<file path="src/rtl/adder_tree_accumulator_if.sv">
// Bus between the multiplier stage and the adder tree: one product vector in,
// one saturated pixel sum out. There is no backpressure in either direction.
interface adder_tree_accumulator_if #(
  parameter int DATA_WIDTH  = 16,
  parameter int KERNEL_SIZE = 5
);
  localparam int N = KERNEL_SIZE * KERNEL_SIZE;

  logic [N*DATA_WIDTH-1:0] products;
  logic                    valid_in;
  logic [DATA_WIDTH-1:0]   sum;
  logic                    valid_out;
  logic                    saturated;

  // Producer side: drives the product vector and observes the result
  modport master (
    output products,
    output valid_in,
    input  sum,
    input  valid_out,
    input  saturated
  );

  // Adder tree side
  modport slave (
    input  products,
    input  valid_in,
    output sum,
    output valid_out,
    output saturated
  );
endinterface

</file>
<file path="src/rtl/adder_tree_accumulator.sv">
// Pipelined signed reduction of KERNEL_SIZE**2 Q8.8 products into one pixel.
// Each tree level is one register stage and is one bit wider than the level
// before it, so no internal overflow is possible. The final pair is added in
// the output stage, where the total is clipped to signed DATA_WIDTH.
// Latency from valid_in to valid_out is $clog2(N)+1 cycles.
module adder_tree_accumulator #(
  parameter int DATA_WIDTH  = 16,
  parameter int KERNEL_SIZE = 5
) (
  input logic                     clk,
  input logic                     rst_n,
  adder_tree_accumulator_if.slave bus
);
  localparam int N      = KERNEL_SIZE * KERNEL_SIZE;
  localparam int LEVELS = $clog2(N);
  localparam int TW     = DATA_WIDTH + LEVELS + 1;

  // Limits of signed DATA_WIDTH, written out at the width of the full total
  localparam logic signed [TW-1:0] SAT_MAX =
    {{(TW-DATA_WIDTH+1){1'b0}}, {(DATA_WIDTH-1){1'b1}}};
  localparam logic signed [TW-1:0] SAT_MIN =
    {{(TW-DATA_WIDTH+1){1'b1}}, {(DATA_WIDTH-1){1'b0}}};

  // Number of elements held at tree level k (ceil-halving from N)
  function automatic int level_count(input int k);
    int c;
    c = N;
    for (int i = 0; i < k; i++) c = (c + 1) / 2;
    return c;
  endfunction

  // Tree levels 0..LEVELS-1. Level k holds level_count(k) elements of
  // DATA_WIDTH+k+1 bits.
  for (genvar gk = 0; gk < LEVELS; gk++) begin : g_lvl
    localparam int CNT = level_count(gk);
    localparam int WID = DATA_WIDTH + gk + 1;

    for (genvar gi = 0; gi < CNT; gi++) begin : g_el
      logic signed [WID-1:0] el_d;
      logic signed [WID-1:0] el_q;
      logic                  el_en;

      if (gk == 0) begin : g_leaf
        logic [DATA_WIDTH-1:0] prod;
        assign prod  = bus.products[gi*DATA_WIDTH +: DATA_WIDTH];
        assign el_d  = {prod[DATA_WIDTH-1], prod};
        // Product vectors are captured only when they are flagged valid
        assign el_en = bus.valid_in;
      end else begin : g_node
        localparam int PCNT = level_count(gk - 1);
        logic signed [WID-2:0] lhs;
        assign lhs   = g_lvl[gk-1].g_el[2*gi].el_q;
        assign el_en = 1'b1;
        if (2*gi + 1 < PCNT) begin : g_pair
          logic signed [WID-2:0] rhs;
          assign rhs  = g_lvl[gk-1].g_el[2*gi+1].el_q;
          assign el_d = {lhs[WID-2], lhs} + {rhs[WID-2], rhs};
        end else begin : g_odd
          // Odd leftover moves up a level unchanged, only sign-extended
          assign el_d = {lhs[WID-2], lhs};
        end
      end

      // Tree element register; reset clears any in-flight data
      always_ff @(posedge clk or negedge rst_n) begin
        if (!rst_n) begin
          el_q <= '0;
        end else if (el_en) begin
          el_q <= el_d;
        end
      end
    end
  end

  // Valid travels alongside the data, one bit per tree level
  logic [LEVELS-1:0] valid_q;
  logic [LEVELS-1:0] valid_d;
  assign valid_d = {valid_q[LEVELS-2:0], bus.valid_in};

  // Valid shift register
  always_ff @(posedge clk or negedge rst_n) begin
    if (!rst_n) begin
      valid_q <= '0;
    end else begin
      valid_q <= valid_d;
    end
  end

  // The last tree level always holds exactly two elements
  logic signed [TW-2:0]     fin_a;
  logic signed [TW-2:0]     fin_b;
  logic signed [TW-1:0]     total;
  logic [DATA_WIDTH-1:0]    sum_d;
  logic                     saturated_d;
  logic                     valid_out_d;
  logic [DATA_WIDTH-1:0]    sum_q;
  logic                     saturated_q;
  logic                     valid_out_q;

  assign fin_a = g_lvl[LEVELS-1].g_el[0].el_q;
  assign fin_b = g_lvl[LEVELS-1].g_el[1].el_q;

  // Final add and clip to signed DATA_WIDTH; exact range limits pass through
  always_comb begin
    total       = {fin_a[TW-2], fin_a} + {fin_b[TW-2], fin_b};
    sum_d       = total[DATA_WIDTH-1:0];
    saturated_d = 1'b0;
    valid_out_d = valid_q[LEVELS-1];
    if (total > SAT_MAX) begin
      sum_d       = {1'b0, {(DATA_WIDTH-1){1'b1}}};
      saturated_d = valid_q[LEVELS-1];
    end else if (total < SAT_MIN) begin
      sum_d       = {1'b1, {(DATA_WIDTH-1){1'b0}}};
      saturated_d = valid_q[LEVELS-1];
    end
  end

  // Output register; saturated is forced low on non-valid cycles
  always_ff @(posedge clk or negedge rst_n) begin
    if (!rst_n) begin
      sum_q       <= '0;
      saturated_q <= 1'b0;
      valid_out_q <= 1'b0;
    end else begin
      sum_q       <= sum_d;
      saturated_q <= saturated_d;
      valid_out_q <= valid_out_d;
    end
  end

  assign bus.sum       = sum_q;
  assign bus.saturated = saturated_q;
  assign bus.valid_out = valid_out_q;
endmodule

</file>
<file path="src/flat_wrapper.sv">
// flat-port wrapper written by rule: the top's interface ports become plain ports
module adder_tree_accumulator_flat 
#(
  parameter int DATA_WIDTH  = 16,
  parameter int KERNEL_SIZE = 5
)
  (clk, rst_n, bus_products, bus_valid_in, bus_sum, bus_valid_out, bus_saturated);
  adder_tree_accumulator_if #(.DATA_WIDTH(DATA_WIDTH), .KERNEL_SIZE(KERNEL_SIZE)) bus_i ();
  input logic clk;
  input logic rst_n;
  input wire logic [$bits(bus_i.products)-1:0] bus_products;
  input wire logic [$bits(bus_i.valid_in)-1:0] bus_valid_in;
  output wire logic [$bits(bus_i.sum)-1:0] bus_sum;
  output wire logic [$bits(bus_i.valid_out)-1:0] bus_valid_out;
  output wire logic [$bits(bus_i.saturated)-1:0] bus_saturated;
  assign bus_i.products = bus_products;
  assign bus_i.valid_in = bus_valid_in;
  assign bus_sum = bus_i.sum;
  assign bus_valid_out = bus_i.valid_out;
  assign bus_saturated = bus_i.saturated;
  adder_tree_accumulator #(.DATA_WIDTH(DATA_WIDTH), .KERNEL_SIZE(KERNEL_SIZE)) u_core (.clk(clk), .rst_n(rst_n), .bus(bus_i));
endmodule
</file>
<file path="config.mk">
export PLATFORM = asap7
export DESIGN_NAME = adder_tree_accumulator_flat
export DESIGN_NICKNAME = d
export VERILOG_FILES = /design/src/rtl/adder_tree_accumulator_if.sv /design/src/rtl/adder_tree_accumulator.sv /design/src/flat_wrapper.sv
export SDC_FILE = /design/constraint.sdc
export NUM_CORES = 1
export LEC_CHECK = 0
export BUFFER_PORTS_ARGS = -buffer_cell BUFx2_ASAP7_75t_R
export CAP_MARGIN = 20
export CORE_ASPECT_RATIO = 0.9
export CORE_MARGIN = 1
export CORE_UTILIZATION = 33
export CORNER = BC
export CTS_CLUSTER_DIAMETER = 10
export CTS_CLUSTER_SIZE = 40
export DETAILED_ROUTE_END_ITERATION = 7
export PLACE_DENSITY_LB_ADDON = 0.15
export SLEW_MARGIN = 40
export SYNTH_ARGS = -nofsm -noshare
export SYNTH_HDL_FRONTEND = slang
export SYNTH_SLANG_ARGS = --single-unit
</file>
<file path="constraint.sdc">
# times in ps, capacitances in fF
create_clock -name clk -period 420 [get_ports clk]
set_input_delay 0 -clock clk [delete_from_list [all_inputs] [get_ports clk]]
set_output_delay 0 -clock clk [all_outputs]
set_load 0.5 [all_outputs]
</file>
# Word level (Yosys, flattened, before mapping)
# Index checks and enable logic that the tools add are counted.
# classes
add_sub_neg	24
n_lt_le_gt_ge	2
mux	4
# ops
op	count
16-bit by 16-bit adder with 17-bit output	12
17-bit by 17-bit adder with 18-bit output	6
19-bit by 19-bit adder with 20-bit output	3
16-bit two-way mux	2
21-bit by 21-bit adder with 22-bit output	1
22-bit by 16-bit greater-than comparator with 1-bit output, second input constant	1
22-bit by 16-bit < comparator with 1-bit output, second input constant	1
20-bit by 16-bit adder with 21-bit output	1
20-bit by 20-bit adder with 21-bit output	1
1-bit two-way mux	2
# totals
reg_bits	891
inputBits	403
out_inout_bits	18
elab_cells	85

# Logic depth before layout (Yosys ltp)
# Gate-level depths: netlist of the first run.
# depth
word_depth	4
ltp_mapped	15
mapped_depth_nobuf	15

# Worst setup path after synthesis of the first run
# No wires, ideal clock.
# synth_path
kind	flip-flop to flip-flop
startpoint	register u_core.g_lvl[4].g_el[1].el_q[0], in the netlist u_core.fin_b[0]
endpoint	register u_core.sum_q[10], in the netlist u_core.bus.sum[10]
setup_ps	5.9
arrival_ps	393.2
t_required_ps	414.1
slack_ps	20.9
stages_incl_launch_ff	16
path_buffers	1
synth_period_minus_slack_ps	399.1
path_cell_list	DFFASRHQNx1 -> NOR2x1 -> FAx1 -> MAJx2 -> MAJx2 -> OR3x1 -> AO21x1 -> AO211x2 -> OA211x2 -> AO21x1 -> MAJx2 -> FAx1 -> OR3x1 -> BUFx6f -> OR3x1 -> OA211x2
# synth_between
elab_chain_cells	4
word_cells_on_any_way	5
classes_between	1 x add/sub; 2 x order compare; 2 x mux
# synth_lines
element	line_no	rtl
start, declared	adder_tree_accumulator.sv:40	logic signed [WID-1:0] el_q;
start signal, assigned	adder_tree_accumulator.sv:69	el_q <= el_d;
21-bit by 21-bit adder with 22-bit output (*)	adder_tree_accumulator.sv:105	total = {fin_a[TW-2], fin_a} + {fin_b[TW-2], fin_b};
22-bit by 16-bit < comparator with 1-bit output	adder_tree_accumulator.sv:112	end else if (total < SAT_MIN) begin
16-bit two-way mux	adder_tree_accumulator.sv:112	
16-bit two-way mux (*)	adder_tree_accumulator.sv:109	if (total > SAT_MAX) begin
net u_core.sum_d[10]	adder_tree_accumulator.sv:93	logic [DATA_WIDTH-1:0] sum_d;
end signal, assigned	adder_tree_accumulator.sv:125	sum_q <= sum_d;
end, declared	adder_tree_accumulator.sv:96	logic [DATA_WIDTH-1:0] sum_q;
# Mark *: on every way through the listed nets, which the timed path passes. The rest lies on a longest branch.
# A chain may end at the register's enable or synchronous reset.

# Worst setup path after layout of the first run
# layout_path
startpoint	register u_core.g_lvl[4].g_el[1].el_q[1], in the netlist u_core.fin_b[1]
endpoint	register u_core.sum_q[1], in the netlist u_core.bus.sum[1]
# The elaborated chain is that of the path after synthesis.

==> flow_metrics.py, run 1 <==
metrics = {
    "route": {
        "drtPass1Iterations": 4,
        "vias": 56399,
        "first_iter_violations": 1341,
        "m2_length_um": 7140,
        "routedWlPerCell_um": 2.053,
        "wl_m3_um": 9144,
        "postRouteAntennaNets": 0,
        "drc_errors": 0,
        "wl_m4_um": 1093,
        "routed_wl_um": 18000,
        "viasPerCell": 6.435,
    },
    "worst_hold_path": {
        "worstHoldPathType": "primary input to flop",
    },
    "synth": {
        "yosys_warnings": 1,
        "ys_types": 46,
        "synthArstFlopShare": 1.000,
        "synth_area_leaders": "DFFASRHQNx1, XNOR2x2, AO21x1",
        "synth_area_per_cell_um2": 0.1638,
        "synth_top_cell_by_area": "DFFASRHQNx1",
        "synth_seq_cells": 882,
        "ys_seq_area_frac": 0.4586,
        "syn_inst": 4450,
        "syn-cell-area_um2": 729.1,
        "netlist.area_leader.share": 0.4586,
        "ys.flop_type": "DFFASRHQNx1",
    },
    "final_layout": {
        "num_antenna_cells": 0,
        "fin_util": 0.4704,
        "drive_above_1_share": 0.5797,
        "fillers": 10073,
        "area_growth_pct": 41.46,
        "final_cell_mix": "BUFx2, DFFASRHQNx1, TIEHIx1",
        "multiInputGateArea_um2": 369.0,
        "fin_nets": 8786,
        "final_common_cell": "BUFx2",
        "final_cell_count_no_fill": 8765,
        "regArea_um2": 334.3,
    },
    "placement": {
        "dp_hpwl_um": 11720,
        "placed_cells": 6001,
        "portBuffers": 420,
        "routabilityCongestion": 0.5493,
    },
    "pwr": {
        "combPwrFrac": 0.508,
        "p_int_mw": 11.61,
        "switching_share": 0.3393,
        "p_per_area_mw_per_mm2": 17040,
        "p_leak_nw": 562.6,
        "clock_power_share": 0.191,
        "ir_drop_uv": 7141,
        "sequentialPowerShare": 0.301,
        "switching_power_mw": 5.962,
    },
    "setup_path": {
        "critical-path-max-stage-delay_ps": 47,
        "cp_max_fo": 16,
        "path_class": "flop to flop",
        "critical_path_required_ps": 491,
        "path_cells": "INVx1, FAx1, MAJx2, MAJx2, OR3x1, AO21x1, AO211x2, OA211x2, AO21x1, MAJx2, FAx1, OR3x1, BUFx3, OR3x2, OA211x2",
        "critPathBufInv": 2,
        "crit_path_frequent_cell": "MAJx2",
        "crit_family": "adder cells",
        "start_kind": "flop",
        "cp.arrival_ps": 478,
        "slowest_stage": "DFFASRHQNx1",
        "end_kind": "flop",
    },
    "floorplan": {
        "io_pins": 421,
        "die_area_mm2": 0.002402,
        "die_h_um": 46.59,
        "initial_utilization": 0.3325,
        "coreArea_mm2": 0.002193,
        "rows": 164,
        "fp.dieW_um": 51.55,
    },
    "sta": {
        "setup_tns_ps": 0,
        "timing.fmax_mhz": 2458,
        "worst_pin_slew_ps": 199.7,
        "hold_viol": 0,
        "period_share": 0.9688,
        "skew_ps": 13.97,
        "timing.slew.headroom": 0.3759,
        "rsz0062_at_grt": "no",
        "final_max_slew_viol_count": 0,
        "period_needed_ps": 406.9,
        "finalSetupViolations": 0,
    },
    "clocking": {
        "root_buffer": "BUFx16f",
        "clock-sinks": 882,
        "cts.clk_slew.worst_paths_ps": 15,
        "insertion_delay_ps": 84,
        "htree_levels": 2,
        "cts.path.max_buffers": 3,
        "tritoncts": "done",
        "cts_buffers": 56,
    },
    "grt": {
        "grt_max_degree": 115,
        "grt_use_total": 0.07758,
        "grt_pass1_wl_um": 24230,
        "grt.overflow.total": 0,
        "grt_pass1_vias": 45566,
    },
    "run_status": {
        "status": "finished, final reports clean",
    },
    "run": {
        "drv_cap": 0,
    },
}
flip-flops by register name, indices dropped and copies added, names as in the netlist:
register / flops
u_core.g_lvl.g_el.el_q: 817
u_core.fin_a: 21
u_core.fin_b: 21
u_core.bus.sum: 16
u_core.valid_q: 5
u_core.bus.saturated: 1
u_core.bus.valid_out: 1
synthesized netlist by cell type, types with 33 or more instances:
| library cell | n |
|---|---|
| INVx1 | 252 |
| BUFx2 | 192 |
| OR3x1 | 111 |
| AO21x1 | 549 |
| OR2x2 | 165 |
| MAJx2 | 260 |
| OA211x2 | 86 |
| OR4x1 | 33 |
| AND2x2 | 195 |
| AND3x1 | 90 |
| XOR2x2 | 298 |
| OA22x2 | 58 |
| DFFASRHQNx1 | 882 |
| NAND2x1 | 78 |
| XNOR2x2 | 350 |
| OA21x2 | 100 |
| FAx1 | 74 |
| NOR2x1 | 384 |
layer usage:
metal / track usage / part of all wire / vias up
M7: 0 / 0 / -
M6: 0 / 0 / 0
M5: 0.01559 / 0.034 / 0
M4: 0.01512 / 0.061 / 480
M3: 0.1573 / 0.51 / 2421
M2: 0.1911 / 0.40 / 31771
M1: - / - / 21727
cell families (layout without fill, tap and decap cells):
| group | after synthesis | after routing | synth area share |
|---|---|---|---|
| AO/OA/AOI/OAI | 1024 | 1024 | 0.1601 |
| XOR/XNOR | 648 | 648 | 0.1425 |
| adder cells (fa/ha/maj) | 334 | 334 | 0.06751 |
| buffers and inverters | 449 | 3472 | 0.03523 |
| flip-flops | 882 | 882 | 0.4586 |
| other | 1 | 882 | 0.00005999 |
| AND/OR/NAND/NOR | 1112 | 1112 | 0.1360 |
worst paths after layout:
check	from	endpoint	slack, ps	cells after the start
max	u_core.fin_b[1]	u_core.bus.sum[1]	13	15
min	bus_products[256]	u_core.g_lvl[0].g_el[16].el_q[0]	4	8
max reg2reg	u_core.fin_b[1]	u_core.bus.sum[1]	13	15
min reg2reg	u_core.g_lvl[1].g_el[12].el_q[3]	u_core.g_lvl[2].g_el[6].el_q[3]	26	1
max in group asynchronous	rst_n	u_core.g_lvl[0].g_el[0].el_q[6]	250	11
min in group asynchronous	rst_n	u_core.g_lvl[0].g_el[16].el_q[6]	14	9
stage by stage:
| step | setup slack, ps | total power [mW] | hold WS [ps] | cell area [um2] |
|---|---|---|---|---|
| after CTS | 7.396 | 17.39 | -66.40 | 924.4 |
| after global routing | 0.3422 | 18.21 | -0.7485 | 1031 |
| after floorplan | 20.88 | 12.72 | -16.90 | 767.7 |
| after detailed placement | 8.788 | 13.73 | 11.25 | 800.1 |
| final | 13.10 | 17.57 | 4.326 | 1031 |
| after global placement | 11.25 | 13.71 | 11.13 | 799.7 |
worst register-to-register path, stage by stage (launching register included):
cell	delay [ps]
DFFASRHQNx1	47
INVx1	15
FAx1	18
MAJx2	25
MAJx2	22
OR3x1	26
AO21x1	24
AO211x2	19
OA211x2	25
AO21x1	17
MAJx2	22
FAx1	41
OR3x1	25
BUFx3	22
OR3x2	28
OA211x2	27
cell type report:
class,count,area share
Sequential cell,882,0.3242
Clock inverter,42,0.009910
Timing Repair Buffer,3117,0.2243
Tap cell,411,0.01162
Tie cell,882,0.03740
Clock buffer,61,0.02409
Inverter,252,0.01070
Multi-Input combinational cell,3118,0.3578
power by group through the flow:
stage,Sequential (mW),Clock (mW),Combinational (mW)
6_report,5.28,3.36,8.93
5_1_grt,5.38,3.50,9.32
4_1_cts,5.31,3.41,8.67
3_5_place_dp,5.38,0,8.35
3_3_place_gp,5.37,0,8.33
2_1_floorplan,4.99,0,7.72
what timing repair did:
| item | in CTS | in global routing |
|---|---|---|
| endpoints found under the setup margin | 0 | 16 |
| endpoints found under the hold margin | 707 | 439 |
| setup buffers | 0 | 2 |
| gates resized for setup | 0 | 0 |
| hold buffers | 1225 | 1425 |
(Power assumes the default switching activity.)
==> run 2: changes to the inputs <==
--- a/config.mk
+++ b/config.mk
@@ -5,7 +5,7 @@
 export SDC_FILE = /design/constraint.sdc
 export NUM_CORES = 1
 export LEC_CHECK = 0
-export BUFFER_PORTS_ARGS = -buffer_cell BUFx2_ASAP7_75t_R
+export BUFFER_PORTS_ARGS = -buffer_cell BUFx4_ASAP7_75t_R
 export CAP_MARGIN = 20
 export CORE_ASPECT_RATIO = 0.9
 export CORE_MARGIN = 1
==> flow_metrics.py, run 2 (synthesized netlist as in run 1, its figures left out) <==
metrics = {
    "floorplan": {
        "coreArea_mm2": 0.002193,
        "die_h_um": 46.59,
        "initial_utilization": 0.3325,
        "io_pins": 421,
        "fp.dieW_um": 51.55,
        "rows": 164,
        "die_area_mm2": 0.002402,
    },
    "setup_path": {
        "r2r-start": "u_core.fin_b[1]",
        "path_cells": "INVx1, FAx1, MAJx2, MAJx2, OR3x1, AO21x1, AO211x2, OA211x2, AO21x1, MAJx2, FAx1, OR3x1, BUFx4f, OR3x2, OA211x2",
        "critical_path_required_ps": 491,
        "crit_family": "adder cells",
        "critical-path-max-stage-delay_ps": 49,
        "path_class": "flop to flop",
        "start_kind": "flop",
        "cp.arrival_ps": 483,
        "critPathBufInv": 2,
        "cp-startpoint": "u_core.fin_b[1]",
        "slowest_stage": "DFFASRHQNx1",
        "cp_max_fo": 16,
        "crit_path_frequent_cell": "MAJx2",
        "end_kind": "flop",
    },
    "placement": {
        "dp_hpwl_um": 11760,
        "place_ws_ps": 8.299,
        "placed_cells": 6006,
        "post_dp_cell_area_um2": 812.4,
        "portBuffers": 420,
        "routabilityCongestion": 0.5513,
    },
    "sta": {
        "timing.fmax_mhz": 2427,
        "period_share": 0.9811,
        "finalSetupViolations": 0,
        "worst_pin_slew_ps": 236.2,
        "setup_tns_ps": 0,
        "finalWorstSetupSlack_ps": 7.943,
        "hold_viol": 0,
        "period_needed_ps": 412.1,
        "hold_ws_ps": 5.588,
        "rsz0062_at_grt": "no",
        "final_max_slew_viol_count": 0,
        "skew_ps": 12.66,
        "timing.slew.headroom": 0.2618,
    },
    "grt": {
        "grt_pass1_wl_um": 24350,
        "grt.overflow.total": 0,
        "grt_use_total": 0.07796,
        "grt_max_degree": 90,
        "grt_pass1_vias": 46096,
    },
    "route": {
        "routedWlPerCell_um": 2.063,
        "m2_length_um": 7120,
        "first_iter_violations": 1375,
        "wl_m4_um": 987,
        "drc_errors": 0,
        "vias": 55420,
        "routed_wl_um": 17660,
        "postRouteAntennaNets": 0,
        "viasPerCell": 6.476,
        "drtPass1Iterations": 5,
        "wl_m3_um": 9019,
    },
    "run_status": {
        "status": "finished, final reports clean",
    },
    "clocking": {
        "clock-sinks": 882,
        "tritoncts": "done",
        "htree_levels": 2,
        "insertion_delay_ps": 83,
        "root_buffer": "BUFx16f",
        "cts.path.max_buffers": 3,
        "cts_buffers": 55,
        "cts.clk_slew.worst_paths_ps": 20,
    },
    "final_layout": {
        "drive_above_1_share": 0.5690,
        "largest_reg_flops": 817,
        "final_cell_count_no_fill": 8558,
        "final_common_cell": "BUFx2",
        "fin_nets": 8577,
        "num_antenna_cells": 0,
        "final_area_mm2": 0.001030,
        "regMostFlops": "u_core.g_lvl.g_el.el_q",
        "fin_util": 0.4698,
        "area_growth_pct": 41.29,
        "final_cell_mix": "BUFx2, DFFASRHQNx1, TIEHIx1",
    },
    "run": {
        "drv_cap": 0,
    },
    "worst_hold_path": {
        "worstHoldPathType": "primary input to flop",
        "hold_start": "bus_products[136]",
    },
    "pwr": {
        "ir_drop_uv": 6509,
        "p_leak_nw": 566.9,
        "p_per_area_mw_per_mm2": 17130,
        "totalPowerFinal_mw": 17.65,
    },
}
[run 2: power by group]
group | switching, mW | internal, mW
Combinational | 3.31 | 5.64
Sequential | 1.20 | 4.08
Clock | 1.48 | 1.92
Total | 6.00 | 11.6
[run 2: final cells by class]
cell class / count / area (um2)
Multi-Input combinational cell: 3118 / 369.0
Clock buffer: 60 / 24.52
Tap cell: 411 / 11.98
Fill cell: 10269 / 1162
Tie cell: 882 / 38.58
Timing Repair Buffer: 2909 / 227.6
Inverter: 252 / 11.04
Sequential cell: 882 / 334.3
Clock inverter: 44 / 13.14
[run 2: worst register-to-register path: stages (launching register included)]
cell	delay, ps
DFFASRHQNx1	49
INVx1	15
FAx1	19
MAJx2	25
MAJx2	22
OR3x1	26
AO21x1	24
AO211x2	19
OA211x2	25
AO21x1	17
MAJx2	22
FAx1	38
OR3x1	27
BUFx4f	21
OR3x2	28
OA211x2	27
[run 2: worst paths after layout]
check | depth (start not counted) | slack [ps] | to
max | 15 | 8 | u_core.bus.sum[1]
min | 8 | 6 | u_core.g_lvl[0].g_el[8].el_q[8]
max reg2reg | 15 | 8 | u_core.bus.sum[1]
min reg2reg | 1 | 25 | u_core.g_lvl[3].g_el[3].el_q[10]
max in group asynchronous | 12 | 225 | u_core.g_lvl[0].g_el[2].el_q[7]
min in group asynchronous | 9 | 11 | u_core.g_lvl[0].g_el[16].el_q[8]
[run 2: per-layer routing]
layer | vias to the layer above | track usage | part of all wire
M7 | - | 0 | 0
M6 | 0 | 0 | 0
M5 | 0 | 0.01435 | 0.030
M4 | 441 | 0.01370 | 0.056
M3 | 2231 | 0.1577 | 0.51
M2 | 31440 | 0.1950 | 0.40
M1 | 21308 | - | -
[run 2: repair_timing]
action	CTS	global route
setup buffers	0	1
gates resized for setup	0	1
hold buffers	1225	1215
endpoints found under the setup margin	0	16
hold endpoints to repair	1184	413
==> run 3: changes to the inputs <==
--- a/config.mk
+++ b/config.mk
@@ -11,6 +11,7 @@
 export CORE_MARGIN = 1
 export CORE_UTILIZATION = 33
 export CORNER = BC
+export CTS_BUF_LIST = BUFx16f_ASAP7_75t_R
 export CTS_CLUSTER_DIAMETER = 10
 export CTS_CLUSTER_SIZE = 40
 export DETAILED_ROUTE_END_ITERATION = 7
==> flow_metrics.py, run 3 (synthesized netlist as in run 1, its figures left out) <==
metrics = {
    "run_status": {
        "status": "finished, final reports clean",
    },
    "final_layout": {
        "regArea_um2": 334.3,
        "largest_reg_flops": 817,
        "fillers": 10318,
        "area_growth_pct": 39.54,
        "final_cell_mix": "BUFx2, DFFASRHQNx1, TIEHIx1",
        "regMostFlops": "u_core.g_lvl.g_el.el_q",
        "final_area_mm2": 0.001017,
        "num_antenna_cells": 0,
        "fin_nets": 8489,
        "multiInputGateArea_um2": 369.0,
        "drive_above_1_share": 0.5642,
        "final_common_cell": "BUFx2",
    },
    "route": {
        "wl_m3_um": 8813,
        "vias": 54762,
        "drc_errors": 0,
        "drtPass1Iterations": 4,
        "first_iter_violations": 1315,
        "viasPerCell": 6.465,
        "routedWlPerCell_um": 2.052,
        "routed_wl_um": 17380,
        "wl_m4_um": 957,
        "m2_length_um": 7071,
        "postRouteAntennaNets": 0,
    },
    "placement": {
        "place_ws_ps": 8.299,
        "post_dp_cell_area_um2": 812.4,
        "dp_hpwl_um": 11760,
        "routabilityCongestion": 0.5513,
        "portBuffers": 420,
    },
    "sta": {
        "finalWorstSetupSlack_ps": 9.619,
        "final_max_slew_viol_count": 0,
        "finalSetupViolations": 0,
        "timing.slew.headroom": 0.1571,
        "skew_ps": 11.33,
        "period_share": 0.9771,
        "hold_viol": 0,
        "worst_pin_slew_ps": 269.7,
        "period_needed_ps": 410.4,
        "rsz0062_at_grt": "no",
        "hold_ws_ps": 7.880,
        "timing.fmax_mhz": 2437,
        "setup_tns_ps": 0,
    },
    "floorplan": {
        "rows": 164,
        "initial_utilization": 0.3325,
        "die_h_um": 46.59,
        "io_pins": 421,
        "die_area_mm2": 0.002402,
        "fp.dieW_um": 51.55,
        "coreArea_mm2": 0.002193,
    },
    "clocking": {
        "htree_levels": 2,
        "tritoncts": "done",
        "clock-sinks": 882,
        "cts.clk_slew.worst_paths_ps": 16,
        "root_buffer": "BUFx16f",
        "cts.path.max_buffers": 3,
        "insertion_delay_ps": 77,
        "cts_buffers": 55,
    },
    "grt": {
        "grt.overflow.total": 0,
        "grt_max_degree": 90,
        "grt_use_total": 0.07801,
        "grt_pass1_wl_um": 24350,
        "grt_pass1_vias": 46035,
    },
    "pwr": {
        "p_per_area_mw_per_mm2": 16790,
        "p_leak_nw": 556.0,
        "ir_drop_uv": 6444,
    },
    "setup_path": {
        "end_kind": "flop",
        "rrSetupSlack_ps": 10,
        "cp.arrival_ps": 477,
        "start_kind": "flop",
        "cp_max_fo": 16,
        "path_class": "flop to flop",
        "critical_path_required_ps": 487,
    },
    "worst_hold_path": {
        "worstHoldPathType": "primary input to flop",
    },
    "run": {
        "drv_cap": 0,
    },
}
-- run 3: cell count changes in the layout (fill, tap and decap cells not counted) --
cell,delta
INVx2,+2
BUFx12,-2
BUFx2,-90
AO21x2,+1
AO21x1,-1
BUFx24,-51
INVx1,+2
BUFx16f,+51
-- run 3: path summary, 6_finish.rpt --
check                                              endpoint                              from  cells past startpoint
max in group asynchronous   u_core.g_lvl[0].g_el[2].el_q[9]                             rst_n                     12
max                                       u_core.bus.sum[1]                   u_core.fin_b[1]                     15
min in group asynchronous  u_core.g_lvl[0].g_el[16].el_q[8]                             rst_n                      9
min reg2reg                 u_core.g_lvl[2].g_el[6].el_q[8]  u_core.g_lvl[1].g_el[12].el_q[8]                      1
min                         u_core.g_lvl[0].g_el[0].el_q[3]                      bus_valid_in                      5
max reg2reg                               u_core.bus.sum[1]                   u_core.fin_b[1]                     15
-- run 3: where the power goes --
group	total [mW]	switching (mW)	internal, mW
sequential	5.28	1.20	4.08
clock	2.86	1.48	1.38
combinational	8.94	3.31	5.63
total	17.1	5.99	11.1
-- run 3: cell type report --
cell class                      count  share of cell area
Clock inverter                     48             0.01311
Inverter                          252             0.01085
Sequential cell                   882              0.3286
Timing Repair Buffer             2821              0.2173
Clock buffer                       56             0.01765
Tap cell                          411             0.01178
Multi-Input combinational cell   3118              0.3627
Tie cell                          882             0.03792
-- run 3: repair_timing --
action	CTS	global route
setup buffers	0	1
endpoints found under the hold margin	1130	412
setup endpoints to repair	0	16
gates resized for setup	0	2
hold buffers	1225	1127
-- run 3: critical path, stage by stage (launching register included) --
cell         delay, ps
DFFASRHQNx1         48
INVx1               15
FAx1                19
MAJx2               25
MAJx2               22
OR3x1               26
AO21x2              24
AO211x2             18
OA211x2             25
AO21x1              17
MAJx2               22
FAx1                38
OR3x1               27
BUFx4f              20
OR3x2               26
OA211x2             27
-- run 3: through the flow --
step | util | std cells | power (mW)
2_1_floorplan | - | 5331 | 12.72
3_3_place_gp | 0.3705 | 6006 | 13.77
3_5_place_dp | 0.3705 | 6006 | 13.79
4_1_cts | 0.4255 | 7335 | 16.96
5_1_grt | 0.4640 | 8470 | 17.71
6_report | 0.4640 | 8470 | 17.08
-- run 3: metal layers --
metal | vias to the layer above | GRT usage | share of wire
M1 | 21135 | - | -
M2 | 31087 | 0.1946 | 0.41
M3 | 2109 | 0.1575 | 0.51
M4 | 425 | 0.01408 | 0.055
M5 | 4 | 0.01505 | 0.031
M6 | 2 | 0 | 0
M7 | - | 0 | 0.00012
